<file path="config.mk">
export PLATFORM = ihp-sg13g2
export DESIGN_NAME = mux_scan_sampler_flat
export DESIGN_NICKNAME = d
export VERILOG_FILES = /design/src/rtl/mux_scan_sampler_if.sv /design/src/rtl/mux_scan_sampler.sv /design/src/flat_wrapper.sv
export SDC_FILE = /design/constraint.sdc
export NUM_CORES = 1
export LEC_CHECK = 0
export ABC_CLOCK_PERIOD_IN_PS = 800
export BUFFER_PORTS_ARGS = -buffer_cell sg13g2_buf_2
export CAP_MARGIN = 10
export CELL_PAD_IN_SITES_DETAIL_PLACEMENT = 1
export CELL_PAD_IN_SITES_GLOBAL_PLACEMENT = 2
export CORE_MARGIN = 20
export CORE_UTILIZATION = 33
export CTS_BUF_LIST = sg13g2_buf_16
export DETAILED_ROUTE_END_ITERATION = 8
export PLACE_DENSITY_LB_ADDON = 0.08
export REMOVE_ABC_BUFFERS = 1
export SKIP_CTS_REPAIR_TIMING = 1
export SLEW_MARGIN = 20
export SYNTH_ARGS = -nofsm -noshare
export SYNTH_HDL_FRONTEND = slang
export SYNTH_SLANG_ARGS = --single-unit
</file>
<file path="constraint.sdc">
create_clock -name clk -period 0.8 [get_ports clk]
set_input_delay 0.12 -clock clk [delete_from_list [all_inputs] [get_ports clk]]
set_output_delay 0.12 -clock clk [all_outputs]
set_load 0.05 [all_outputs]
</file>
<file path="src/rtl/mux_scan_sampler_if.sv">
// Scan-sampler bus: start/continuous control, mux select/return path,
// and the valid/ready word output with status flags.
interface mux_scan_sampler_if;
  logic       start;
  logic       continuous;
  logic [1:0] sel;
  logic       mux_in;
  logic [3:0] word;
  logic       word_valid;
  logic       word_ready;
  logic       busy;
  logic       overrun;

  // Driver of control, mux return and the downstream ready.
  modport master (
    output start, continuous, mux_in, word_ready,
    input  sel, word, word_valid, busy, overrun
  );

  // The sampler itself.
  modport slave (
    input  start, continuous, mux_in, word_ready,
    output sel, word, word_valid, busy, overrun
  );
endinterface

</file>
<file path="src/rtl/mux_scan_sampler.sv">
// Round-robin 4:1 mux scanner: steps sel, waits SETTLE_CYCLES, samples
// mux_in, and emits the 4-bit scan word over a valid/ready handshake.
module mux_scan_sampler #(
  parameter int unsigned SETTLE_CYCLES = 2
) (
  input logic               clk,
  input logic               rst_n,
  mux_scan_sampler_if.slave bus
);

  typedef enum logic [1:0] {
    IDLE   = 2'd0,
    SETTLE = 2'd1,
    SAMPLE = 2'd2
  } state_e;

  localparam logic [3:0] CNT_LAST = 4'(SETTLE_CYCLES - 1);

  state_e     state_q, state_d;
  logic [3:0] cnt_q, cnt_d;
  logic [1:0] sel_q, sel_d;
  logic [2:0] shadow_q, shadow_d;
  logic [3:0] word_q, word_d;
  logic       valid_q, valid_d;
  logic       overrun_q, overrun_d;
  logic       busy_q, busy_d;

  logic complete;
  logic xfer;

  assign complete = (state_q == SAMPLE) && (sel_q == 2'd3);
  assign xfer     = valid_q && bus.word_ready;

  always_comb begin
    state_d   = state_q;
    cnt_d     = cnt_q;
    sel_d     = sel_q;
    shadow_d  = shadow_q;
    word_d    = word_q;
    valid_d   = valid_q;
    overrun_d = overrun_q;

    unique case (state_q)
      IDLE: begin
        sel_d = 2'd0;
        if (bus.start) begin
          state_d = SETTLE;
          cnt_d   = 4'd0;
        end
      end
      SETTLE: begin
        cnt_d = cnt_q + 4'd1;
        if (cnt_q == CNT_LAST) state_d = SAMPLE;
      end
      SAMPLE: begin
        cnt_d = 4'd0;
        if (sel_q == 2'd3) begin
          // Wrap back to channel 0; continuous chains scans with no gap.
          sel_d   = 2'd0;
          state_d = bus.continuous ? SETTLE : IDLE;
        end else begin
          for (int i = 0; i < 3; i++)
            if (sel_q == 2'(i)) shadow_d[i] = bus.mux_in;
          sel_d   = sel_q + 2'd1;
          state_d = SETTLE;
        end
      end
      default: begin
        state_d = IDLE;
        sel_d   = 2'd0;
        cnt_d   = 4'd0;
      end
    endcase

    // A finished scan may replace the held word only if it is free or
    // being taken at this same edge; otherwise the new scan is lost.
    if (complete) begin
      if (!valid_q || bus.word_ready) begin
        word_d  = {bus.mux_in, shadow_q};
        valid_d = 1'b1;
      end else begin
        overrun_d = 1'b1;
      end
    end else if (xfer) begin
      valid_d = 1'b0;
    end
  end

  assign busy_d = (state_d != IDLE);

  always_ff @(posedge clk) begin
    if (!rst_n) begin
      state_q   <= IDLE;
      cnt_q     <= 4'd0;
      sel_q     <= 2'd0;
      shadow_q  <= 3'd0;
      word_q    <= 4'd0;
      valid_q   <= 1'b0;
      overrun_q <= 1'b0;
      busy_q    <= 1'b0;
    end else begin
      state_q   <= state_d;
      cnt_q     <= cnt_d;
      sel_q     <= sel_d;
      shadow_q  <= shadow_d;
      word_q    <= word_d;
      valid_q   <= valid_d;
      overrun_q <= overrun_d;
      busy_q    <= busy_d;
    end
  end

  assign bus.sel        = sel_q;
  assign bus.word       = word_q;
  assign bus.word_valid = valid_q;
  assign bus.busy       = busy_q;
  assign bus.overrun    = overrun_q;

endmodule
</file>
<file path="src/flat_wrapper.sv">
// flat-port wrapper written by rule: the top's interface ports become plain ports
module mux_scan_sampler_flat 
#(
  parameter int unsigned SETTLE_CYCLES = 2
)
  (clk, rst_n, bus_start, bus_continuous, bus_mux_in, bus_word_ready, bus_sel, bus_word, bus_word_valid, bus_busy, bus_overrun);
  mux_scan_sampler_if bus_i ();
  input logic clk;
  input logic rst_n;
  input wire logic [$bits(bus_i.start)-1:0] bus_start;
  input wire logic [$bits(bus_i.continuous)-1:0] bus_continuous;
  input wire logic [$bits(bus_i.mux_in)-1:0] bus_mux_in;
  input wire logic [$bits(bus_i.word_ready)-1:0] bus_word_ready;
  output wire logic [$bits(bus_i.sel)-1:0] bus_sel;
  output wire logic [$bits(bus_i.word)-1:0] bus_word;
  output wire logic [$bits(bus_i.word_valid)-1:0] bus_word_valid;
  output wire logic [$bits(bus_i.busy)-1:0] bus_busy;
  output wire logic [$bits(bus_i.overrun)-1:0] bus_overrun;
  assign bus_i.start = bus_start;
  assign bus_i.continuous = bus_continuous;
  assign bus_i.mux_in = bus_mux_in;
  assign bus_i.word_ready = bus_word_ready;
  assign bus_sel = bus_i.sel;
  assign bus_word = bus_i.word;
  assign bus_word_valid = bus_i.word_valid;
  assign bus_busy = bus_i.busy;
  assign bus_overrun = bus_i.overrun;
  mux_scan_sampler #(.SETTLE_CYCLES(SETTLE_CYCLES)) u_core (.clk(clk), .rst_n(rst_n), .bus(bus_i));
endmodule
</file>
### Word level (Yosys, flattened, before mapping)

Cells that the tools add are included.

| cells by class | value |
|---|---|
| add/subtract/negate cells | 2 |
| eq/ne operators | 8 |
| muxes and demuxes | 12 |
| bitwise logic cells | 2 |
| reduce and logical (&&, ||, !) cells | 14 |

Operators with widths:

| kind | count |
|---|---|
| 3-bit AND reduction | 3 |
| 2-bit 2-to-1 mux | 4 |
| 4-bit one-hot mux with 2 select lines | 1 |
| 2-bit == test, second input constant | 3 |
| 2-bit one-hot mux with 3 select lines | 1 |
| 2-bit AND reduction | 3 |
| 4-bit by 1-bit adder with 4-bit output, second input constant | 1 |
| 2-bit by 1-bit == test with 1-bit output, second input constant | 2 |
| 4-bit by 1-bit == test with 1-bit output, second input constant | 1 |
| 2-bit logical NOT | 2 |
| 1-bit 2-to-1 mux | 4 |
| 4-bit 2-to-1 mux | 1 |
| 2-bit != test, second input constant | 2 |
| 2-bit one-hot mux with 2 select lines | 1 |
| 2-bit nonzero test | 2 |
| 2-bit by 1-bit adder with 2-bit output, second input constant | 1 |
| 1-bit logical AND | 2 |
| 1-bit NOT | 2 |
| 1-bit logical NOT | 1 |
| 1-bit logical OR | 1 |

| word-level totals | value |
|---|---|
| register bits | 18 |
| input port bits | 6 |
| output and inout port bits | 9 |
| word-level logic and storage cells | 48 |

### Longest topological paths before layout

Gate-level depths: netlist (run 1).

| depth | value |
|---|---|
| word-level depth | 4 |
| mapped depth | 4 |
| depth with buffers taken out | 4 |

### Worst setup path before layout (run 1)

Ideal clock, no wire load.

| path | value |
|---|---|
| kind | register to register |
| from | register u_core.sel_q[0] (netlist: u_core.bus.sel[0]) |
| to | register u_core.word_q[0] (netlist: u_core.bus.word[0]) |
| setup time | 0.124 ns |
| arrival time | 0.843 ns |
| required time | 0.676 ns |
| setup slack | -0.167 ns |
| stages on the path, launching flop included | 5 |
| path buffers | 0 |
| clock period less this slack | 0.967 ns |
| cell sequence | dfrbpq_1 -> nand2_1 -> nor3_2 -> nand2b_1 -> a21oi_1 |

| between the ends | value |
|---|---|
| cells in the longest elaborated chain, start to end | 3 |

Ends and longest elaborated chain:

| item | line | source |
|---|---|---|
| from (decl) | mux_scan_sampler.sv:21 | `logic [1:0] sel_q, sel_d;` |
| from (signal assigned) | mux_scan_sampler.sv:104 | `sel_q <= sel_d;` |
| 2-bit == test | mux_scan_sampler.sv:31 | `assign complete = (state_q == SAMPLE) && (sel_q == 2'd3);` |
| 1-bit logical AND | mux_scan_sampler.sv:31 |  |
| 2-bit AND reduction (no line) | -- |  |
| to (signal assigned) | mux_scan_sampler.sv:106 | `word_q <= word_d;` |
| to (decl) | mux_scan_sampler.sv:23 | `logic [3:0] word_q, word_d;` |

Every way passes these cells.
A chain may end at the register's enable or synchronous reset.

### Worst setup path after layout (run 1)

| path | value |
|---|---|
| from | register u_core.state_q[0] |
| to | register u_core.word_q[2] (netlist: u_core.bus.word[2]) |

| between the ends | value |
|---|---|
| cells in the longest elaborated chain, start to end | 3 |

Ends and longest elaborated chain:

| item | line | source |
|---|---|---|
| from (decl) | mux_scan_sampler.sv:19 | `state_e state_q, state_d;` |
| from (signal assigned) | mux_scan_sampler.sv:102 | `state_q <= state_d;` |
| 2-bit == test | mux_scan_sampler.sv:31 |  |
| 1-bit logical AND | mux_scan_sampler.sv:31 |  |
| 2-bit AND reduction (no line) | -- |  |

Every way passes these cells.

==> results.json, run 1 <==
{
  "grt_first_pass_wirelength_um": 4530,
  "grt_max_degree": 9,
  "final_nets": 163,
  "regArea_um2": 889,
  "antenna_found_initial": 0,
  "vias_per_cell": 4.76,
  "min-delay-path-class": "input pin to flop",
  "numPortBuffers": 14,
  "clk_path_buf_depth": 2,
  "cts_tree": "done",
  "die_area_um2": 11700,
  "outcome": "finished with violations",
  "setup_viol": 7,
  "cp.required_ps": 810,
  "core_area_um2": 4350,
  "timing.fmax_ghz": 1.18,
  "grt_overflow_total": 0,
  "drtAntennaViolNets": 0,
  "detailroute.via_count": 747,
  "drc": 0,
  "n_antenna_cell": 0,
  "path_cells": "nand2b_2, nor3_2, buf_2, nand2b_1, a21oi_1",
  "rsz0062_at_grt": "true",
  "synth_common_cells": "18 x dfrbpq_1, 11 x a21oi_1, 9 x nor2_1",
  "synth_area_leader_cell": "dfrbpq_1",
  "drive_gt1_frac": 0.242,
  "slew_viol_final": 0,
  "yosysUniqueCellTypes": 22,
  "synth_ff_type": "dfrbpq_1",
  "syn_area_per_cell_um2": 17.2,
  "drv_fanout": 0,
  "clk_latency_ps": 130,
  "violations": "negative setup slack",
  "post-route-cell-area_um2": 2300,
  "ys_ff_latch": 18,
  "setup-tns-final_ps": -226,
  "grt.total_usage": 0.0347,
  "yosys-top-cells-area": "dfrbpq_1 58%, a21oi_1 6.5%, nor2_1 4.3%",
  "cts_made_buffers": 5,
  "multiInputGateArea_um2": 621,
  "die_h_um": 108,
  "clockRootBuffer": "buf_16",
  "clk_pin_slew_worst_paths_ps": 20,
  "cellPowerDensity_nw_per_um2": 1120,
  "mappedNetlistArea_um2": 1530,
  "hold_viol": 0,
  "worstPathArrival_ps": 860,
  "dp.cells": 140,
  "fin_crit_sh": 1.06,
  "gp_congestion": 0.492,
  "dp_hpwl_um": 2240,
  "worstSetupEndpointType": "flop",
  "skew_ps": 1.13,
  "p_leak_uw": 0.126,
  "max-vdd-ir-drop_v": 0.0302,
  "r2r_slack_ps": -50,
  "n_tap_cell": 0,
  "yosysSeqAreaShare": 0.577,
  "critPathMaxStageDelay_ps": 180,
  "drv_cap": 0,
  "min_period_ps": 851,
  "utilization": 0.528,
  "syn2layout_area_growth_pct": 50.2,
  "final_cells": 157,
  "synth_top_area_share": 0.577,
  "startpoint_type": "flop",
  "crit_fanout": 5,
  "initial_core_util": 0.352,
  "syn_inst": 89,
  "first_pass_iters": 2,
  "max_slew_margin": 0.922,
  "yosysMostFrequentCell": "dfrbpq_1",
  "wl_um": 2920,
  "worst_pin_slew_ps": 196,
  "grt_pass1_vias": 773,
  "cts_sinks": 18,
  "cpMaxStageDelayCell": "dfrbpq_2",
  "rows": 17,
  "power_uw": 2580,
  "routedWlPerCell_um": 18.6,
  "dr.first_iter.drc_count": 19,
  "ys_warn_count": 1,
  "place_area_um2": 1930,
  "fin_ws_ps": -50.6,
  "nFillCells": 305,
  "pin_count": 15,
  "critical_path_class": "flop to flop",
  "die_w_um": 108,
  "htreeDepth": 2
}
state kept, by name, indices dropped and copies added (netlist names):
register               count
u_core.bus.overrun         1
u_core.bus.word            4
u_core.state_q             2
u_core.cnt_q               4
u_core.shadow_q            3
u_core.bus.busy            1
u_core.bus.word_valid      1
u_core.bus.sel             2
cell type report:
cell class                 count  area share
sequential                    18       0.387
multi-input combinational     61       0.270
timing repair buffer          44       0.160
clock buffer                   5      0.0987
tie                           18      0.0569
inverter                       9      0.0221
clock inverter                 2     0.00474
cell families after synthesis:
family          synth area share
mux                       0.0356
other cells              0.00474
buf+inv                   0.0332
flops                      0.577
compound gates             0.122
simple gates               0.228
cell usage in the layout, fill, tap and decap left out:
cell      synthesis  routed
tiehi             1      18
and2_1            5       5
buf_2             0      18
nand2b_2          1       1
nand3b_1          1       1
buf_8             0       1
a221oi_1          2       2
nor4_1            1       1
nor3_1            2       1
buf_1             0      25
nand4_1           3       3
mux2_1            3       3
nand2b_1          5       5
buf_16            0       5
a21oi_1          11      10
dfrbpq_1         18      14
or2_1             1       1
nor2b_1           2       2
nand2_1           7       6
dfrbpq_2          0       4
inv_1             8      10
nand3_1           1       1
a21oi_2           0       1
nor2_1            9       5
inv_2             1       1
nor3_2            1       2
nor2_2            0       4
a21o_1            1       1
nand2_2           0       1
o21ai_1           5       5
metal layers:
metal   vias to the layer above  GRT usage  routed length, µm
Metal5                        -          0                  0
Metal4                        0          0                 13
Metal3                        4     0.0558               1250
Metal2                      307     0.0871               1660
Metal1                      436          -                  -
power breakdown:
group,internal [µW],switching (µW)
logic,39.6,71.9
registers,1240,4.93
clock network,915,300
total,2200,377
per-stage QoR:
step	setup WS, ps	hold WS (ps)
2_1_floorplan	-167	205
3_3_place_gp	-60.6	279
3_5_place_dp	-77.6	287
4_1_cts	-111	173
5_1_grt	-126	176
6_report	-50.6	176
critical path: cells and delay by family, from the launching register on:
family,cells,cell delay (ps)
AOI/OAI and AO/OA,1,60
and+or+nand+nor,3,350
buffers and inverters,1,130
DFF,1,180
path summary, 6_finish.rpt:
path / cells past startpoint / end / startpoint
worst min-delay path: 2 / u_core.bus.sel[0]$_SDFFE_PN0N_ / rst_n
worst max-delay path: 5 / u_core.bus.word[2]$_SDFFE_PN0P_ / u_core.state_q[0]$_SDFF_PN0_
worst max register to register: 5 / u_core.bus.word[2]$_SDFFE_PN0P_ / u_core.state_q[0]$_SDFF_PN0_
worst min register to register: 2 / u_core.bus.overrun$_SDFFE_PN0P_ / u_core.bus.overrun$_SDFFE_PN0P_
(Power assumes the default switching activity.)
==> inputs of run 2 (changes only) <==
- SKIP_LAST_GASP: default -> 1
==> run 2 against run 1 <==
  * Worst hold slack worse by 0.59 ps
  * The flow still finishes with violations (negative setup slack)
  * Maximum frequency fell by 0.28%
  * Largest power group unchanged
  * Sequential power barely moved
  * Largest cell class unchanged
  * Sequential cell count unchanged
  * Critical path depth unchanged
  * Worst setup slack lost 2.4 ps
  * Critical endpoint is now u_core.shadow_q[0]$_SDFFE_PN0P_
  * Sequential share of layout area is 0.15 points higher
  * Register-to-register slack hardly changed
  * Clock power hardly changed
==> results.json, run 2 (synthesis results as in run 1) <==
{
  "antenna_found_initial": 0,
  "drv_fanout": 0,
  "grt_max_degree": 9,
  "slew_viol_final": 0,
  "core_area_um2": 4350,
  "worst_pin_slew_ps": 192,
  "dp.cells": 140,
  "max_slew_margin": 0.924,
  "final_cells": 157,
  "drive_gt1_frac": 0.229,
  "cts_tree": "done",
  "power_uw": 2570,
  "grt_first_pass_wirelength_um": 4530,
  "final_cell_mix": "25 x buf_1, 18 x buf_2, 18 x tiehi",
  "first_pass_iters": 2,
  "setup_viol": 8,
  "rows": 17,
  "clk_latency_ps": 130,
  "cellPowerDensity_nw_per_um2": 1130,
  "detailroute.via_count": 736,
  "initial_core_util": 0.352,
  "r2r_slack_ps": -50,
  "startpoint_type": "flop",
  "grt_overflow_total": 0,
  "place_area_um2": 1930,
  "htreeDepth": 2,
  "outcome": "finished with violations",
  "violations": "negative setup slack",
  "drv_cap": 0,
  "final_nets": 163,
  "hold_viol": 0,
  "dp_hpwl_um": 2240,
  "timing.hold.ws_ps": 176,
  "preCtsSetupSlack_ps": -77.6,
  "die_h_um": 108,
  "fin_ws_ps": -53.0,
  "crit_start": "u_core.state_q[0]$_SDFF_PN0_",
  "worstPathArrival_ps": 870,
  "die_area_um2": 11700,
  "n_antenna_cell": 0,
  "pin_count": 15,
  "syn2layout_area_growth_pct": 49.6,
  "r2r-end": "u_core.shadow_q[0]$_SDFFE_PN0P_",
  "grt.total_usage": 0.0347,
  "drc": 0,
  "max-vdd-ir-drop_v": 0.0356,
  "fin_crit_sh": 1.07,
  "p_leak_uw": 0.127,
  "wl_um": 2930,
  "timing.fmax_ghz": 1.17,
  "metal3_wirelength_um": 1270,
  "critical_path_class": "flop to flop",
  "min-delay-path-class": "input pin to flop",
  "clk_pin_slew_worst_paths_ps": 20,
  "dr.first_iter.drc_count": 19,
  "cts_made_buffers": 5,
  "final_common_cell": "buf_1",
  "reg2reg_depth": 5,
  "n_tap_cell": 0,
  "cp.required_ps": 820,
  "post-route-cell-area_um2": 2290,
  "numPortBuffers": 14,
  "reg2reg_from": "u_core.state_q[0]$_SDFF_PN0_",
  "rsz0062_at_grt": "true",
  "clockRootBuffer": "buf_16",
  "clk_path_buf_depth": 2,
  "gp_congestion": 0.492,
  "skew_ps": 0.947,
  "routedWlPerCell_um": 18.7,
  "die_w_um": 108,
  "drtAntennaViolNets": 0,
  "cts_sinks": 18,
  "min_period_ps": 853,
  "wl_metal2_um": 1640,
  "grt_pass1_vias": 773,
  "wl_metal4_um": 13,
  "crit_fanout": 5,
  "vias_per_cell": 4.69,
  "worstSetupEndpointType": "flop",
  "crit_end": "u_core.shadow_q[0]$_SDFFE_PN0P_"
}
-- run 2: cell count changes in the layout (fill, tap and decap cells not counted) --
cell     previous run  this run
nand2_2             1         0
a21oi_1            10        11
a21oi_2             1         0
nand2_1             6         7
-- run 2: final cells by class --
type / instances / area (µm²)
Fill cell: 303 / 2060
Sequential cell: 18 / 889
Multi-Input combinational cell: 61 / 611
Timing Repair Buffer: 44 / 368
Clock buffer: 5 / 227
Tie cell: 18 / 131
Inverter: 9 / 50.8
Clock inverter: 2 / 10.9
-- run 2: worst min-delay path by stage --
stage | start | to | slack, ps | depth (start not counted)
3_3_place_gp | u_core.bus.overrun$_SDFFE_PN0P_ | u_core.bus.overrun$_SDFFE_PN0P_ | 280 | 2
5_1_grt | rst_n | u_core.bus.sel[0]$_SDFFE_PN0N_ | 180 | 2
2_1_floorplan | rst_n | u_core.bus.busy$_SDFF_PN0_ | 200 | 2
6_report | rst_n | u_core.bus.sel[0]$_SDFFE_PN0N_ | 180 | 2
4_1_cts | rst_n | u_core.bus.sel[0]$_SDFFE_PN0N_ | 170 | 2
3_5_place_dp | u_core.bus.overrun$_SDFFE_PN0P_ | u_core.bus.overrun$_SDFFE_PN0P_ | 290 | 2
-- run 2: layer usage --
metal / GRT usage / vias to the layer above / part of all wire
Metal1: - / 435 / -
Metal2: 0.0871 / 297 / 0.56
Metal3: 0.0558 / 4 / 0.43
Metal4: 0 / 0 / 0.0044
Metal5: 0 / - / 0
-- run 2: power breakdown --
| part | switching [µW] | total, µW | internal, µW |
|---|---|---|---|
| Sequential | 4.93 | 1250 | 1240 |
| Combinational | 71.1 | 111 | 39.6 |
| Clock | 301 | 1220 | 915 |
| Total | 377 | 2570 | 2200 |
-- run 2: worst max-delay path: stages (launching register included) --
cell and delay, ps:
dfrbpq_2 180, nand2b_2 130, buf_1 100, nor3_2 80, mux2_1 170, and2_1 70
-- run 2: through the flow --
stage	TNS, ps	util
floorplan	-999	-
global placement	-265	0.443
detailed placement	-394	0.443
CTS	-593	0.498
global route	-767	0.526
finish	-244	0.526
==> inputs of run 3 (changes only) <==
- CELL_PAD_IN_SITES_DETAIL_PLACEMENT: 1 -> default
- CELL_PAD_IN_SITES_GLOBAL_PLACEMENT: 2 -> default
- CORE_AREA: default -> 20 20 83 86
- CORE_MARGIN: 20 -> default
- CORE_UTILIZATION: 33 -> default
- DIE_AREA: default -> 0 0 103 106
- GPL_TIMING_DRIVEN: default -> 0
==> run 3 against run 2 <==
  * The flow still finishes with violations (negative setup slack)
  * Combinational power fell by 22%
  * Largest cell class unchanged
  * Cell count fell by 11%
  * Sequential share of layout area rose by 2.4 points
  * Register-to-register slack barely moved
  * Global-route usage fell by 0.16 points
  * First-iteration DRC count rose by 42%
  * Utilization rose by 4.6 points
  * Critical path type unchanged
  * Worst hold slack improved by 17 ps
  * Clock skew barely moved
  * Total power fell by 0.45%
  * Maximum frequency rose by 0.86%
==> results.json, run 3 (synthesis results as in run 1) <==
{
  "metal4_usage": 0,
  "slew_viol_final": 0,
  "hold_viol": 0,
  "violations": "negative setup slack",
  "clk_latency_ps": 130,
  "grt_first_pass_wirelength_um": 3850,
  "cts_sinks": 18,
  "outcome": "finished with violations",
  "p_leak_uw": 0.109,
  "pin_count": 15,
  "dp_hpwl_um": 1810,
  "min-delay-path-class": "input pin to flop",
  "syn2layout_area_growth_pct": 41.0,
  "setup_viol": 7,
  "place_area_um2": 1780,
  "setup-tns-final_ps": -217,
  "busiest_layer": "Metal2",
  "cts_tree": "done",
  "post-route-cell-area_um2": 2160,
  "vias_per_cell": 5.07,
  "final_common_cell": "tiehi",
  "fin_crit_sh": 1.06,
  "preCtsSetupSlack_ps": -150,
  "detailroute.via_count": 705,
  "use_metal3": 0.0504,
  "clk_pin_slew_worst_paths_ps": 20,
  "clockRootBuffer": "buf_16",
  "critical_path_class": "flop to flop",
  "die_w_um": 103,
  "rows": 16,
  "n_antenna_cell": 0,
  "max-vdd-ir-drop_v": 0.0156,
  "drc": 0,
  "metal2_usage": 0.0878,
  "final_cells": 139,
  "final_nets": 145,
  "numPortBuffers": 14,
  "cellPowerDensity_nw_per_um2": 1190,
  "cp.required_ps": 800,
  "rsz0062_at_grt": "true",
  "initial_core_util": 0.405,
  "wl_um": 2590,
  "nFillCells": 227,
  "crit_fanout": 8,
  "grt.total_usage": 0.0331,
  "utilization": 0.572,
  "final_cell_mix": "18 x tiehi, 14 x buf_2, 13 x dfrbpq_1",
  "fin_ws_ps": -45.8,
  "drv_fanout": 0,
  "worst_pin_slew_ps": 187,
  "gp_congestion": 0.468,
  "grt_pass1_vias": 660,
  "antenna_found_initial": 0,
  "skew_ps": 0.852,
  "die_h_um": 106,
  "die_area_um2": 10900,
  "first_pass_iters": 2,
  "worstSetupEndpointType": "flop",
  "drive_gt1_frac": 0.245,
  "worstPathArrival_ps": 850,
  "min_period_ps": 846,
  "dr.first_iter.drc_count": 27,
  "core_area_um2": 3770,
  "routedWlPerCell_um": 18.7,
  "timing.fmax_ghz": 1.18,
  "grt_max_degree": 9,
  "htreeDepth": 2,
  "n_tap_cell": 0,
  "drtAntennaViolNets": 0,
  "dp.cells": 120,
  "drv_cap": 0,
  "max_slew_margin": 0.926,
  "grt_overflow_total": 0,
  "cts_made_buffers": 5,
  "clk_path_buf_depth": 2,
  "startpoint_type": "flop"
}
==> run 3: metrics by stage <==
| stage | power (µW) | hold slack (ps) |
|---|---|---|
| 6_report | 2560 | 193 |
| 5_1_grt | 2630 | 200 |
| 4_1_cts | 2580 | 193 |
| 3_5_place_dp | 1340 | 275 |
| 3_3_place_gp | 1340 | 273 |
| 2_1_floorplan | 1310 | 205 |
==> run 3: cell type report <==
class / count / area [µm²] / area share
clock buffers: 5 / 227 / 0.105
clock inverters: 2 / 10.9 / 0.00505
inverters: 9 / 52.6 / 0.0244
multi-input cells: 61 / 615 / 0.285
flip-flops and latches: 18 / 891 / 0.413
tie cells: 18 / 131 / 0.0606
repair buffers: 26 / 230 / 0.107
==> run 3: final timing paths <==
kind / from / to / slack, ps / depth (start not counted)
min: rst_n / u_core.shadow_q[0]$_SDFFE_PN0P_ / 190 / 2
min reg2reg: u_core.bus.overrun$_SDFFE_PN0P_ / u_core.bus.overrun$_SDFFE_PN0P_ / 280 / 2
max: u_core.state_q[0]$_SDFF_PN0_ / u_core.bus.word[3]$_SDFFE_PN0P_ / -50 / 5
max reg2reg: u_core.state_q[0]$_SDFF_PN0_ / u_core.bus.word[3]$_SDFFE_PN0P_ / -50 / 5
==> run 3: where the power goes <==
group | internal, µW | switching [µW] | total [µW]
combinational | 28.1 | 58.1 | 86.2
clock | 915 | 307 | 1220
sequential | 1240 | 10.3 | 1250
==> run 3: routing by layer <==
layer   wire length (µm)  up-vias
Metal5                 0        -
Metal4                 6        0
Metal3              1080        6
Metal2              1510      302
Metal1                 -      397
==> run 3: critical path, stage by stage, from the launching register on <==
cell,delay (ps)
dfrbpq_2,190
nand2b_2,160
nor3_2,130
buf_8,110
nand2b_1,70
a21oi_1,50
